File: src/rtl/note_arbiter.sv
// Arbitrates the tone generator between the demo sequencer and the keypad.
// Keypad preempts. A silent gap is inserted on every note/owner change.
module note_arbiter #(
    parameter int GAP_CYCLES = 238,
    parameter int HOLD_MIN   = 23810
) (
    input  logic       i_clk,
    input  logic       i_rst,
    input  logic       i_seq_req,
    input  logic [3:0] i_seq_octave,
    input  logic [3:0] i_seq_note,
    input  logic       i_key_req,
    input  logic [3:0] i_key_octave,
    input  logic [3:0] i_key_note,
    input  logic       i_mute,
    output logic       o_gnt_seq,
    output logic       o_gnt_key,
    output logic       o_seq_pause,
    output logic [3:0] o_octave_out,
    output logic [3:0] o_note_out,
    output logic       o_tone_en
);
    localparam int GW = $clog2(GAP_CYCLES + 1);
    localparam int HW = $clog2(HOLD_MIN + 1);

    typedef enum logic [1:0] {S_IDLE, S_SEQ, S_KEY, S_GAP} state_t;

    state_t        r_state, r_tgt;
    state_t        w_retgt, w_nstate, w_ntgt;
    logic [GW-1:0] r_gap;
    logic [HW-1:0] r_hold;
    logic [3:0]    w_oct_n, w_note_n;
    logic          w_seq_diff, w_key_diff, w_hold_done;

    assign w_seq_diff  = {i_seq_octave, i_seq_note} != {o_octave_out, o_note_out};
    assign w_key_diff  = {i_key_octave, i_key_note} != {o_octave_out, o_note_out};
    assign w_hold_done = r_hold == HW'(HOLD_MIN);

    // Target re-evaluation while in GAP; the gap counter is never restarted.
    always_comb begin
        w_retgt = r_tgt;
        if (i_key_req)
            w_retgt = S_KEY;
        else if (r_tgt == S_KEY)
            w_retgt = i_seq_req ? S_SEQ : S_IDLE;
        else if (r_tgt == S_SEQ && !i_seq_req)
            w_retgt = S_IDLE;
    end

    always_comb begin
        w_nstate = r_state;
        w_ntgt   = S_IDLE;
        case (r_state)
            S_IDLE: begin
                if (i_key_req) begin
                    w_nstate = S_GAP; w_ntgt = S_KEY;
                end else if (i_seq_req) begin
                    w_nstate = S_GAP; w_ntgt = S_SEQ;
                end
            end
            S_SEQ: begin
                if (i_key_req) begin
                    w_nstate = S_GAP; w_ntgt = S_KEY;
                end else if (!i_seq_req) begin
                    w_nstate = S_IDLE;
                end else if (w_seq_diff) begin
                    w_nstate = S_GAP; w_ntgt = S_SEQ;
                end
            end
            S_KEY: begin
                if (!i_key_req && w_hold_done) begin
                    if (i_seq_req) begin
                        w_nstate = S_GAP; w_ntgt = S_SEQ;
                    end else begin
                        w_nstate = S_IDLE;
                    end
                end else if (i_key_req && w_key_diff) begin
                    w_nstate = S_GAP; w_ntgt = S_KEY;
                end
            end
            default: begin
                if (r_gap == '0) begin
                    w_nstate = w_retgt;
                end else begin
                    w_ntgt = w_retgt;
                end
            end
        endcase
    end

    // Owned note is latched on entry to SEQ/KEY and held until leaving.
    always_comb begin
        w_oct_n  = 4'd0;
        w_note_n = 4'd0;
        if (w_nstate == S_SEQ) begin
            if (r_state == S_SEQ) begin
                w_oct_n = o_octave_out; w_note_n = o_note_out;
            end else begin
                w_oct_n = i_seq_octave; w_note_n = i_seq_note;
            end
        end else if (w_nstate == S_KEY) begin
            if (r_state == S_KEY) begin
                w_oct_n = o_octave_out; w_note_n = o_note_out;
            end else begin
                w_oct_n = i_key_octave; w_note_n = i_key_note;
            end
        end
    end

    always_ff @(posedge i_clk or posedge i_rst) begin
        if (i_rst) begin
            r_state      <= S_IDLE;
            r_tgt        <= S_IDLE;
            r_gap        <= '0;
            r_hold       <= '0;
            o_gnt_seq    <= 1'b0;
            o_gnt_key    <= 1'b0;
            o_seq_pause  <= 1'b0;
            o_octave_out <= 4'd0;
            o_note_out   <= 4'd0;
            o_tone_en    <= 1'b0;
        end else begin
            r_state <= w_nstate;
            r_tgt   <= w_ntgt;
            if (w_nstate == S_GAP && r_state != S_GAP)
                r_gap <= GW'(GAP_CYCLES - 1);
            else if (r_state == S_GAP && r_gap != '0)
                r_gap <= r_gap - 1'b1;
            if (w_nstate == S_KEY && r_state != S_KEY)
                r_hold <= '0;
            else if (r_state == S_KEY && !w_hold_done)
                r_hold <= r_hold + 1'b1;
            o_gnt_seq    <= w_nstate == S_SEQ;
            o_gnt_key    <= w_nstate == S_KEY;
            o_seq_pause  <= (w_nstate == S_KEY) || (w_nstate == S_GAP && w_ntgt == S_KEY);
            o_octave_out <= w_oct_n;
            o_note_out   <= w_note_n;
            o_tone_en    <= (w_nstate == S_SEQ || w_nstate == S_KEY) && w_note_n != 4'd0 && !i_mute;
        end
    end
endmodule
File: config.mk
export PLATFORM = asap7
export DESIGN_NAME = note_arbiter
export DESIGN_NICKNAME = d
export VERILOG_FILES = /design/src/rtl/note_arbiter.sv
export SDC_FILE = /design/constraint.sdc
export NUM_CORES = 1
export LEC_CHECK = 0
export ABC_AREA = 1
export BUFFER_PORTS_ARGS = -buffer_cell BUFx2_ASAP7_75t_R
export CAP_MARGIN = 40
export CORE_MARGIN = 0.75
export CORE_UTILIZATION = 25
export CORNER = BC
export DETAILED_ROUTE_END_ITERATION = 6
export SYNTH_ARGS = -nofsm -noshare
export SYNTH_HDL_FRONTEND = slang
export SYNTH_SLANG_ARGS = --single-unit
File: constraint.sdc
# times in ps, capacitances in fF
create_clock -name i_clk -period 310 [get_ports i_clk]
set_input_delay 46.5 -clock i_clk [delete_from_list [all_inputs] [get_ports i_clk]]
set_output_delay 46.5 -clock i_clk [all_outputs]
set_load 10 [all_outputs]
==> results of run 1 <==
==> final timing paths <==
check	startpoint	slack, ps	depth (start not counted)	endpoint
min in group asynchronous	i_rst	30	3	r_hold[7]$_DFFE_PP0P_
max in group asynchronous	i_rst	258	3	o_note_out[1]$_DFF_PP0_
min reg2reg	r_hold[11]$_DFFE_PP0P_	41	1	r_hold[11]$_DFFE_PP0P_
min	i_mute	7	2	o_tone_en$_DFF_PP0_
max	r_gap[4]$_DFFE_PP0P_	30	12	r_hold[14]$_DFFE_PP0P_
max reg2reg	r_gap[4]$_DFFE_PP0P_	30	12	r_hold[14]$_DFFE_PP0P_
==> kinds of logic (layout without fill, tap and decap cells) <==
logic type	count (synthesis)	after routing	synth area share (%)
buffers and inverters	65	101	7.634
AOI/OAI and AO/OA	76	76	17.72
and+or+nand+nor	161	161	32.84
DFF	39	39	30.72
xor gates and xnor gates	33	33	11.00
other	1	39	0.09088
==> report_power, final <==
part           leakage [nW]  internal (mW)  switching [mW]
Sequential             4.27          0.226          0.0760
Combinational          24.4          0.292           0.443
Clock                 0.522         0.0463          0.0669
==> through the flow <==
stage               util (%)  instances  total power, mW
finish                 29.07        551            1.150
global route           29.07        551            1.198
CTS                    29.07        551            1.157
detailed placement     28.68        543            1.044
global placement       28.68        543            1.039
floorplan                  -        413           0.9569
==> synth_stat cells, types with 2 or more instances <==
cell,n,area (um2)
AND2x2,7,0.6124
AND3x1,17,1.487
AND4x1,3,0.3062
AO21x1,25,2.187
AO22x2,4,0.5832
AOI21x1,9,1.050
AOI22x1,4,0.5832
BUFx2,2,0.1458
BUFx3,6,0.5249
BUFx4f,2,0.2333
BUFx6f,2,0.2916
DFFASRHQNx1,39,14.78
INVx1,48,2.100
INVx2,3,0.1750
NAND2x1,58,5.074
NAND2x2,5,0.7290
NAND3x1,11,1.764
NOR2x1,47,4.112
NOR2x2,2,0.2916
OA21x2,6,0.6124
OAI21x1,21,2.449
OAI22x1,2,0.2916
OR2x2,2,0.1750
OR3x1,2,0.1750
OR4x1,3,0.3062
XNOR2x2,14,2.245
XOR2x2,19,3.047
==> per-layer routing <==
metal	track usage, %	wire, um
M3	10.53	471
M2	11.27	354
M4	1.197	59
M5	1.478	30
M7	0	0
M6	0	0
==> flip-flops by register name, summed over array words and instances (netlist names) <==
register	count
o_gnt_key	1
o_gnt_seq	1
o_note_out	4
o_octave_out	4
o_seq_pause	1
o_tone_en	1
r_gap	8
r_hold	15
r_state	2
r_tgt	2
==> worst reg2reg max path: stages, from the launching register on <==
cell and delay, ps:
DFFASRHQNx1 55, NAND2x1 25, NOR3x2 19, NAND2x2 12
OAI21x1 18, NAND2x1 20, INVx2 9, NAND2x2 20
NOR2x2 27, AOI21x1 16, BUFx3 22, OAI21x1 15
NAND2x2 10
==> cell type report <==
cell class,count,area [um2]
tie,39,1.706
timing repair buffer,40,3.033
clock buffer,6,0.5832
clock inverter,2,0.1458
inverter,53,2.479
fill,877,135.0
tap,102,2.974
multi-input combinational,270,29.63
sequential,39,14.78
==> impl_metrics.py, run 1 <==
metrics = {
    "run_status": {
        "status": "finished, final reports clean",
    },
    "clocking": {
        "postCtsHoldBufs": 0,
        "clk_latency_ps": 43,
        "cts_root_buffer": "BUFx4",
        "post-cts-setup-buffer-count": 0,
        "cts_tree": "done",
        "cts_num_sinks": 39,
        "cts_made_buffers": 5,
        "path_clk_slew_ps": 17,
        "cts_htree_levels": 2,
        "post_cts_resized": 0,
        "clockBufferDepth": 2,
    },
    "worst_setup_path": {
        "cpMaxStageDelayCell": "DFFASRHQNx1",
        "crit_type": "register to register",
        "cp-end-kind": "register",
        "path_cells": "NAND2x1 -> NOR3x2 -> NAND2x2 -> OAI21x1 -> NAND2x1 -> INVx2 -> NAND2x2 -> NOR2x2 -> AOI21x1 -> BUFx3 -> OAI21x1 -> NAND2x2",
        "start_kind": "register",
        "critPathArrivalTime_ps": 310,
        "cpPeakStageDelay_ps": 55,
        "crit_top_cell": "NAND2x2",
        "worst_ep_required_time_ps": 340,
        "critPathMaxFanout": 11,
        "crit_family": "simple AND/OR/NAND/NOR gates",
        "crit_buf_inv": 2,
    },
    "die": {
        "chipHeight_um": 15.37,
        "dieWidth_um": 15.37,
        "start_util_pct": 25.28,
        "rows": 51,
        "dieArea_um2": 236.4,
        "io_pins": 33,
        "core_area_um2": 190.4,
    },
    "cells_and_area": {
        "diodes": 0,
        "fin_nets": 469,
        "final_common_cell": "NAND2x1",
        "finalInstanceArea_um2": 55.33,
        "syn_to_final_growth_pct": 14.96,
        "layout_common_cells": "NAND2x1 (58), INVx1 (48), NOR2x1 (47)",
        "layout-drive-gt1-share_pct": 26.06,
    },
    "timing": {
        "max_freq_ghz": 3.570,
        "finalCriticalPeriod_ps": 280.1,
        "worst_slack_ps": 29.90,
        "finalClockSkew_ps": 3.070,
        "tightest_slew_ps": 91.93,
        "hold_viol_final": 0,
        "hold_slack_ps": 6.585,
        "setup_viol": 0,
        "final_max_slew_viol_count": 0,
        "slew_headroom_pct": 71.27,
        "fin_setup_tns_ps": 0,
        "rsz0062_at_grt": "no",
        "finalCritPeriodShare_pct": 90.36,
    },
    "placement": {
        "pre_cts_ws_ps": 33.79,
        "place_congestion": 0.5569,
        "place_area_um2": 54.60,
        "dpl.hpwl_um": 744.2,
        "port_buffers": 32,
    },
    "grt": {
        "grt_usage_pct": 5.059,
        "grt_max_degree": 40,
        "grt_pass1_vias": 3101,
        "grt_overflow": 0,
        "grt_pass1_wl_um": 1507,
    },
    "logic_synthesis": {
        "netlist_area_um2": 48.13,
        "syn_inst": 375,
        "ys_seq_elements": 39,
        "yosys_warnings": 1,
        "syn_avg_cell_area_um2": 0.1283,
        "synth.distinct_cells": 39,
        "ys_seq_area_share_pct": 30.72,
        "synth-main-ff-cell": "DFFASRHQNx1",
        "synth_async_sr_flop_share_pct": 100.0,
    },
    "detailed_routing": {
        "dr.pass1.iters": 4,
        "ant_nets": 0,
        "finalWirelength_um": 916,
        "drt-vias-per-instance": 5.998,
        "vias": 3305,
        "drcViolationCount": 0,
        "wl_per_cell_um": 1.662,
        "drtIter0Drc": 74,
    },
    "hold_path": {
        "worstHoldPathType": "input port to register",
    },
    "power": {
        "leakage_nw": 29.23,
        "cellPowerDensity_nw_per_um2": 20780,
        "ir_worst_vdd_v": 0.004694,
    },
    "flow_run": {
        "max_cap_viol_count": 0,
    },
}
Note: power is estimated with default switching activity, not from simulation.
==> run 2: changes to the inputs <==
Settings changed: BUFFER_PORTS_ARGS -buffer_cell BUFx2_ASAP7_75t_R to not set, DONT_BUFFER_PORTS set to 1.
==> impl_metrics.py, run 2 (synthesized netlist as in run 1, its figures left out) <==
metrics = {
    "timing": {
        "slew_headroom_pct": 70.76,
        "rsz0062_at_grt": "no",
        "fin_setup_tns_ps": 0,
        "finalCritPeriodShare_pct": 90.36,
        "finalCriticalPeriod_ps": 280.1,
        "final_max_slew_viol_count": 0,
        "hold_viol_final": 0,
        "finalClockSkew_ps": 3.092,
        "hold_slack_ps": 3.111,
        "setup_viol": 0,
        "tightest_slew_ps": 93.56,
        "max_freq_ghz": 3.570,
    },
    "worst_setup_path": {
        "worst_ep_required_time_ps": 340,
        "cp-end-kind": "register",
        "cpMaxStageDelayCell": "DFFASRHQNx1",
        "r2r-start": "r_state[1]$_DFF_PP0_",
        "path_cells": "INVx4 -> AND3x4 -> INVx1 -> AOI21x1 -> NOR2x1 -> NAND2x2 -> NOR2x2 -> AOI21x1 -> BUFx6f -> OAI21x1 -> NAND2x2",
        "r2r_cells": 11,
        "cp_num_cells": 11,
        "critPathArrivalTime_ps": 310,
        "reg2reg_slack_ps": 30,
        "crit_type": "register to register",
        "critPathMaxFanout": 10,
        "start_kind": "register",
        "crit_buf_inv": 3,
        "cpPeakStageDelay_ps": 74,
        "startpoint": "r_state[1]$_DFF_PP0_",
        "crit_family": "simple AND/OR/NAND/NOR gates",
    },
    "power": {
        "ir_worst_vdd_v": 0.004523,
        "leakage_nw": 27.69,
        "cellPowerDensity_nw_per_um2": 21020,
    },
    "cells_and_area": {
        "ff_latch_area_um2": 14.78,
        "largest_registers": "r_hold: 15 flops, r_gap: 8 flops",
        "regMostFlops": "r_hold",
        "multiInputGateArea_um2": 29.63,
        "fin_util_pct": 27.79,
        "syn_to_final_growth_pct": 9.905,
        "stdcell_count": 517,
        "layout-drive-gt1-share_pct": 20.00,
        "fin_nets": 437,
        "layout_common_cells": "NAND2x1 (58), INVx1 (48), NOR2x1 (47)",
        "finalInstanceArea_um2": 52.90,
        "diodes": 0,
        "final_common_cell": "NAND2x1",
        "fill_cells": 867,
        "largest_register_ffs": 15,
    },
    "grt": {
        "grt_overflow": 0,
        "grt_pass1_wl_um": 1469,
        "grt_max_degree": 40,
        "grt_pass1_vias": 3080,
        "grt_usage_pct": 4.993,
    },
    "die": {
        "rows": 51,
        "dieWidth_um": 15.37,
        "io_pins": 33,
        "start_util_pct": 25.28,
        "core_area_um2": 190.4,
        "chipHeight_um": 15.37,
        "dieArea_um2": 236.4,
    },
    "clocking": {
        "cts_made_buffers": 5,
        "clk_latency_ps": 42,
        "cts_num_sinks": 39,
        "cts_tree": "done",
        "path_clk_slew_ps": 16,
        "cts_htree_levels": 2,
        "post_cts_resized": 0,
        "clockBufferDepth": 2,
        "post-cts-setup-buffer-count": 0,
        "cts_root_buffer": "BUFx4",
    },
    "hold_path": {
        "holdPathStages": 2,
        "min-delay-start": "i_key_octave[2]",
        "worstHoldPathType": "input port to register",
    },
    "detailed_routing": {
        "dr.pass1.iters": 4,
        "drcViolationCount": 0,
        "drtIter0Drc": 45,
        "ant_nets": 0,
        "vias": 3142,
        "drt-vias-per-instance": 6.077,
        "wl_per_cell_um": 1.745,
        "finalWirelength_um": 902,
    },
    "placement": {
        "place_congestion": 0.5877,
        "dpl.hpwl_um": 733.3,
        "dp_cells": 510,
        "port_buffers": 0,
        "place_area_um2": 52.24,
    },
    "run_status": {
        "status": "finished, final reports clean",
    },
    "flow_run": {
        "max_cap_viol_count": 0,
    },
}
-- run 2: changes by cell type in the layout (fill, tap and decap cells not counted) --
cell	delta
BUFx6f	+1
BUFx3	-2
INVx3	-2
BUFx2	-31
-- run 2: final cells by class --
type	instances	area share, %
inverters	53	4.686
tie cells	39	3.225
repair buffers	8	1.406
multi-input cells	270	56.01
well taps	102	5.623
clock buffers	6	1.103
flip-flops and latches	39	27.95
-- run 2: what timing repair did --
action | in CTS | in global routing
endpoints found under the hold margin | 1 | 0
hold buffers | 1 | 0
setup endpoints to repair | 0 | 0
-- run 2: final timing paths --
kind / to
max in group asynchronous: o_note_out[1]$_DFF_PP0_
setup / recovery: r_hold[14]$_DFFE_PP0P_
min in group asynchronous: r_hold[9]$_DFFE_PP0P_
hold / removal: o_octave_out[2]$_DFFE_PP0P_
hold reg to reg: r_hold[11]$_DFFE_PP0P_
setup reg to reg: r_hold[14]$_DFFE_PP0P_
-- run 2: report_power, final --
group	leakage [nW]	switching, mW	internal [mW]	total (mW)
sequential	4.27	0.0796	0.227	0.306
clock	0.424	0.0592	0.0430	0.102
combinational	23.0	0.428	0.276	0.704
-- run 2: stage by stage --
| stage | setup slack [ps] | power, mW |
|---|---|---|
| floorplan | 50.82 | 0.9569 |
| global placement | 37.51 | 1.008 |
| detailed placement | 31.91 | 1.017 |
| CTS | 30.26 | 1.121 |
| global route | 20.00 | 1.160 |
| finish | 29.89 | 1.112 |
-- run 2: routing by layer --
metal,share of wire (%),wire (um),up-vias,GRT usage (%)
M6,0,0,0,0
M1,-,-,1238,-
M4,7.0,63,34,1.437
M2,38,347,1727,10.62
M7,0,0,-,0
M5,4.0,36,0,1.621
M3,50,455,143,10.50
==> run 3: changes to the inputs <==
Settings changed: RECOVER_POWER set to 50.
==> impl_metrics.py, run 3 (synthesized netlist as in run 1, its figures left out) <==
metrics = {
    "timing": {
        "tightest_slew_ps": 131.2,
        "final_max_slew_viol_count": 0,
        "setup_viol": 0,
        "finalClockSkew_ps": 3.092,
        "max_freq_ghz": 3.569,
        "hold_slack_ps": 3.110,
        "finalCriticalPeriod_ps": 280.2,
        "hold_viol_final": 0,
        "finalCritPeriodShare_pct": 90.38,
        "fin_setup_tns_ps": 0,
        "slew_headroom_pct": 58.99,
        "rsz0062_at_grt": "no",
    },
    "worst_setup_path": {
        "reg2reg_slack_ps": 30,
        "cpMaxStageDelayCell": "DFFASRHQNx1",
        "cpPeakStageDelay_ps": 74,
        "critPathArrivalTime_ps": 310,
        "r2r_cells": 11,
        "rr_endpoint": "r_hold[14]$_DFFE_PP0P_",
        "crit_type": "register to register",
        "cp-end-kind": "register",
        "critPathMaxFanout": 10,
        "worst_ep_required_time_ps": 340,
        "crit_family": "simple AND/OR/NAND/NOR gates",
        "cp_num_cells": 11,
        "crit_buf_inv": 3,
        "crit_path_end": "r_hold[14]$_DFFE_PP0P_",
        "start_kind": "register",
        "startpoint": "r_state[1]$_DFF_PP0_",
        "path_cells": "INVx4 -> AND3x4 -> INVx1 -> AOI21x1 -> NOR2x1 -> NAND2x2 -> NOR2x2 -> AOI21x1 -> BUFx6f -> OAI21x1 -> NAND2x2",
        "r2r-start": "r_state[1]$_DFF_PP0_",
    },
    "die": {
        "start_util_pct": 25.28,
        "dieArea_um2": 236.4,
        "rows": 51,
        "chipHeight_um": 15.37,
        "dieWidth_um": 15.37,
        "io_pins": 33,
        "core_area_um2": 190.4,
    },
    "detailed_routing": {
        "drcViolationCount": 0,
        "wl_m4_um": 63,
        "ant_nets": 0,
        "vias": 3142,
        "wl_per_cell_um": 1.747,
        "drtIter0Drc": 45,
        "highest_layer": "M5",
        "finalWirelength_um": 903,
        "dr.pass1.iters": 4,
        "drt-vias-per-instance": 6.077,
        "routed-wl-m3_um": 455,
        "wl_m2_um": 347,
    },
    "grt": {
        "grt_max_degree": 40,
        "grt_pass1_wl_um": 1469,
        "grt_overflow": 0,
        "grt_usage_pct": 4.993,
        "grt_pass1_vias": 3080,
    },
    "power": {
        "totalPowerFinal_mw": 1.112,
        "cellPowerDensity_nw_per_um2": 21030,
        "leakage_nw": 27.67,
        "ir_worst_vdd_v": 0.004524,
    },
    "run_status": {
        "status": "finished, final reports clean",
    },
    "clocking": {
        "clockBufferDepth": 2,
        "clk_latency_ps": 42,
        "path_clk_slew_ps": 16,
        "cts_num_sinks": 39,
        "cts_made_buffers": 5,
        "cts_htree_levels": 2,
        "cts_root_buffer": "BUFx4",
        "cts_tree": "done",
    },
    "cells_and_area": {
        "diodes": 0,
        "layout_common_cells": "NAND2x1 (58), INVx1 (48), NOR2x1 (47)",
        "largest_register_ffs": 15,
        "largest_registers": "r_hold: 15 flops, r_gap: 8 flops",
        "layout-drive-gt1-share_pct": 20.00,
        "fin_util_pct": 27.78,
        "final_common_cell": "NAND2x1",
        "fin_nets": 437,
        "syn_to_final_growth_pct": 9.875,
        "regMostFlops": "r_hold",
    },
    "flow_run": {
        "max_cap_viol_count": 0,
    },
    "placement": {
        "place_congestion": 0.5877,
        "port_buffers": 0,
        "dpl.hpwl_um": 733.3,
    },
    "hold_path": {
        "worstHoldPathType": "input port to register",
    },
}
-- run 3: how the worst min path moves through the flow --
stage | from | end | cells past startpoint
6_report | i_key_octave[2] | o_octave_out[2]$_DFFE_PP0P_ | 2
3_3_place_gp | i_mute | o_tone_en$_DFF_PP0_ | 1
2_1_floorplan | r_hold[11]$_DFFE_PP0P_ | r_hold[11]$_DFFE_PP0P_ | 1
5_1_grt | i_key_octave[2] | o_octave_out[2]$_DFFE_PP0P_ | 2
4_1_cts | i_key_octave[2] | o_octave_out[2]$_DFFE_PP0P_ | 2
3_5_place_dp | i_mute | o_tone_en$_DFF_PP0_ | 1
-- run 3: layout make-up --
cell class / count / area, um2
fillers: 868 / 137.5
multi-input cells: 270 / 29.63
flip-flops and latches: 39 / 14.78
well taps: 102 / 2.974
inverters: 53 / 2.479
tie cells: 39 / 1.706
repair buffers: 8 / 0.7290
clock buffers: 6 / 0.5832
-- run 3: repair_timing --
action	4_1_cts	5_1_grt
hold buffers	1	0
resized for setup	0	0
setup buffers	0	0
endpoints found under the hold margin	1	0
-- run 3: power by group --
group	leakage, nW	internal, mW	switching, mW	total (mW)
combinational	23.0	0.276	0.428	0.704
sequential	4.27	0.227	0.0796	0.306
clock	0.424	0.0430	0.0591	0.102
total	27.7	0.546	0.566	1.11
-- run 3: per-layer routing --
layer	GRT usage, %	up-vias
M7	0	-
M6	0	0
M5	1.621	0
M4	1.437	34
M3	10.50	143
M2	10.62	1727
M1	-	1238
-- run 3: stage by stage --
step / setup WS [ps] / std cells / cell area (um2)
6_report: 29.83 / 517 / 52.88
5_1_grt: 20.00 / 517 / 52.88
4_1_cts: 30.26 / 517 / 52.90
3_5_place_dp: 31.91 / 510 / 52.24
3_3_place_gp: 37.51 / 510 / 52.24
2_1_floorplan: 50.82 / 413 / 49.79
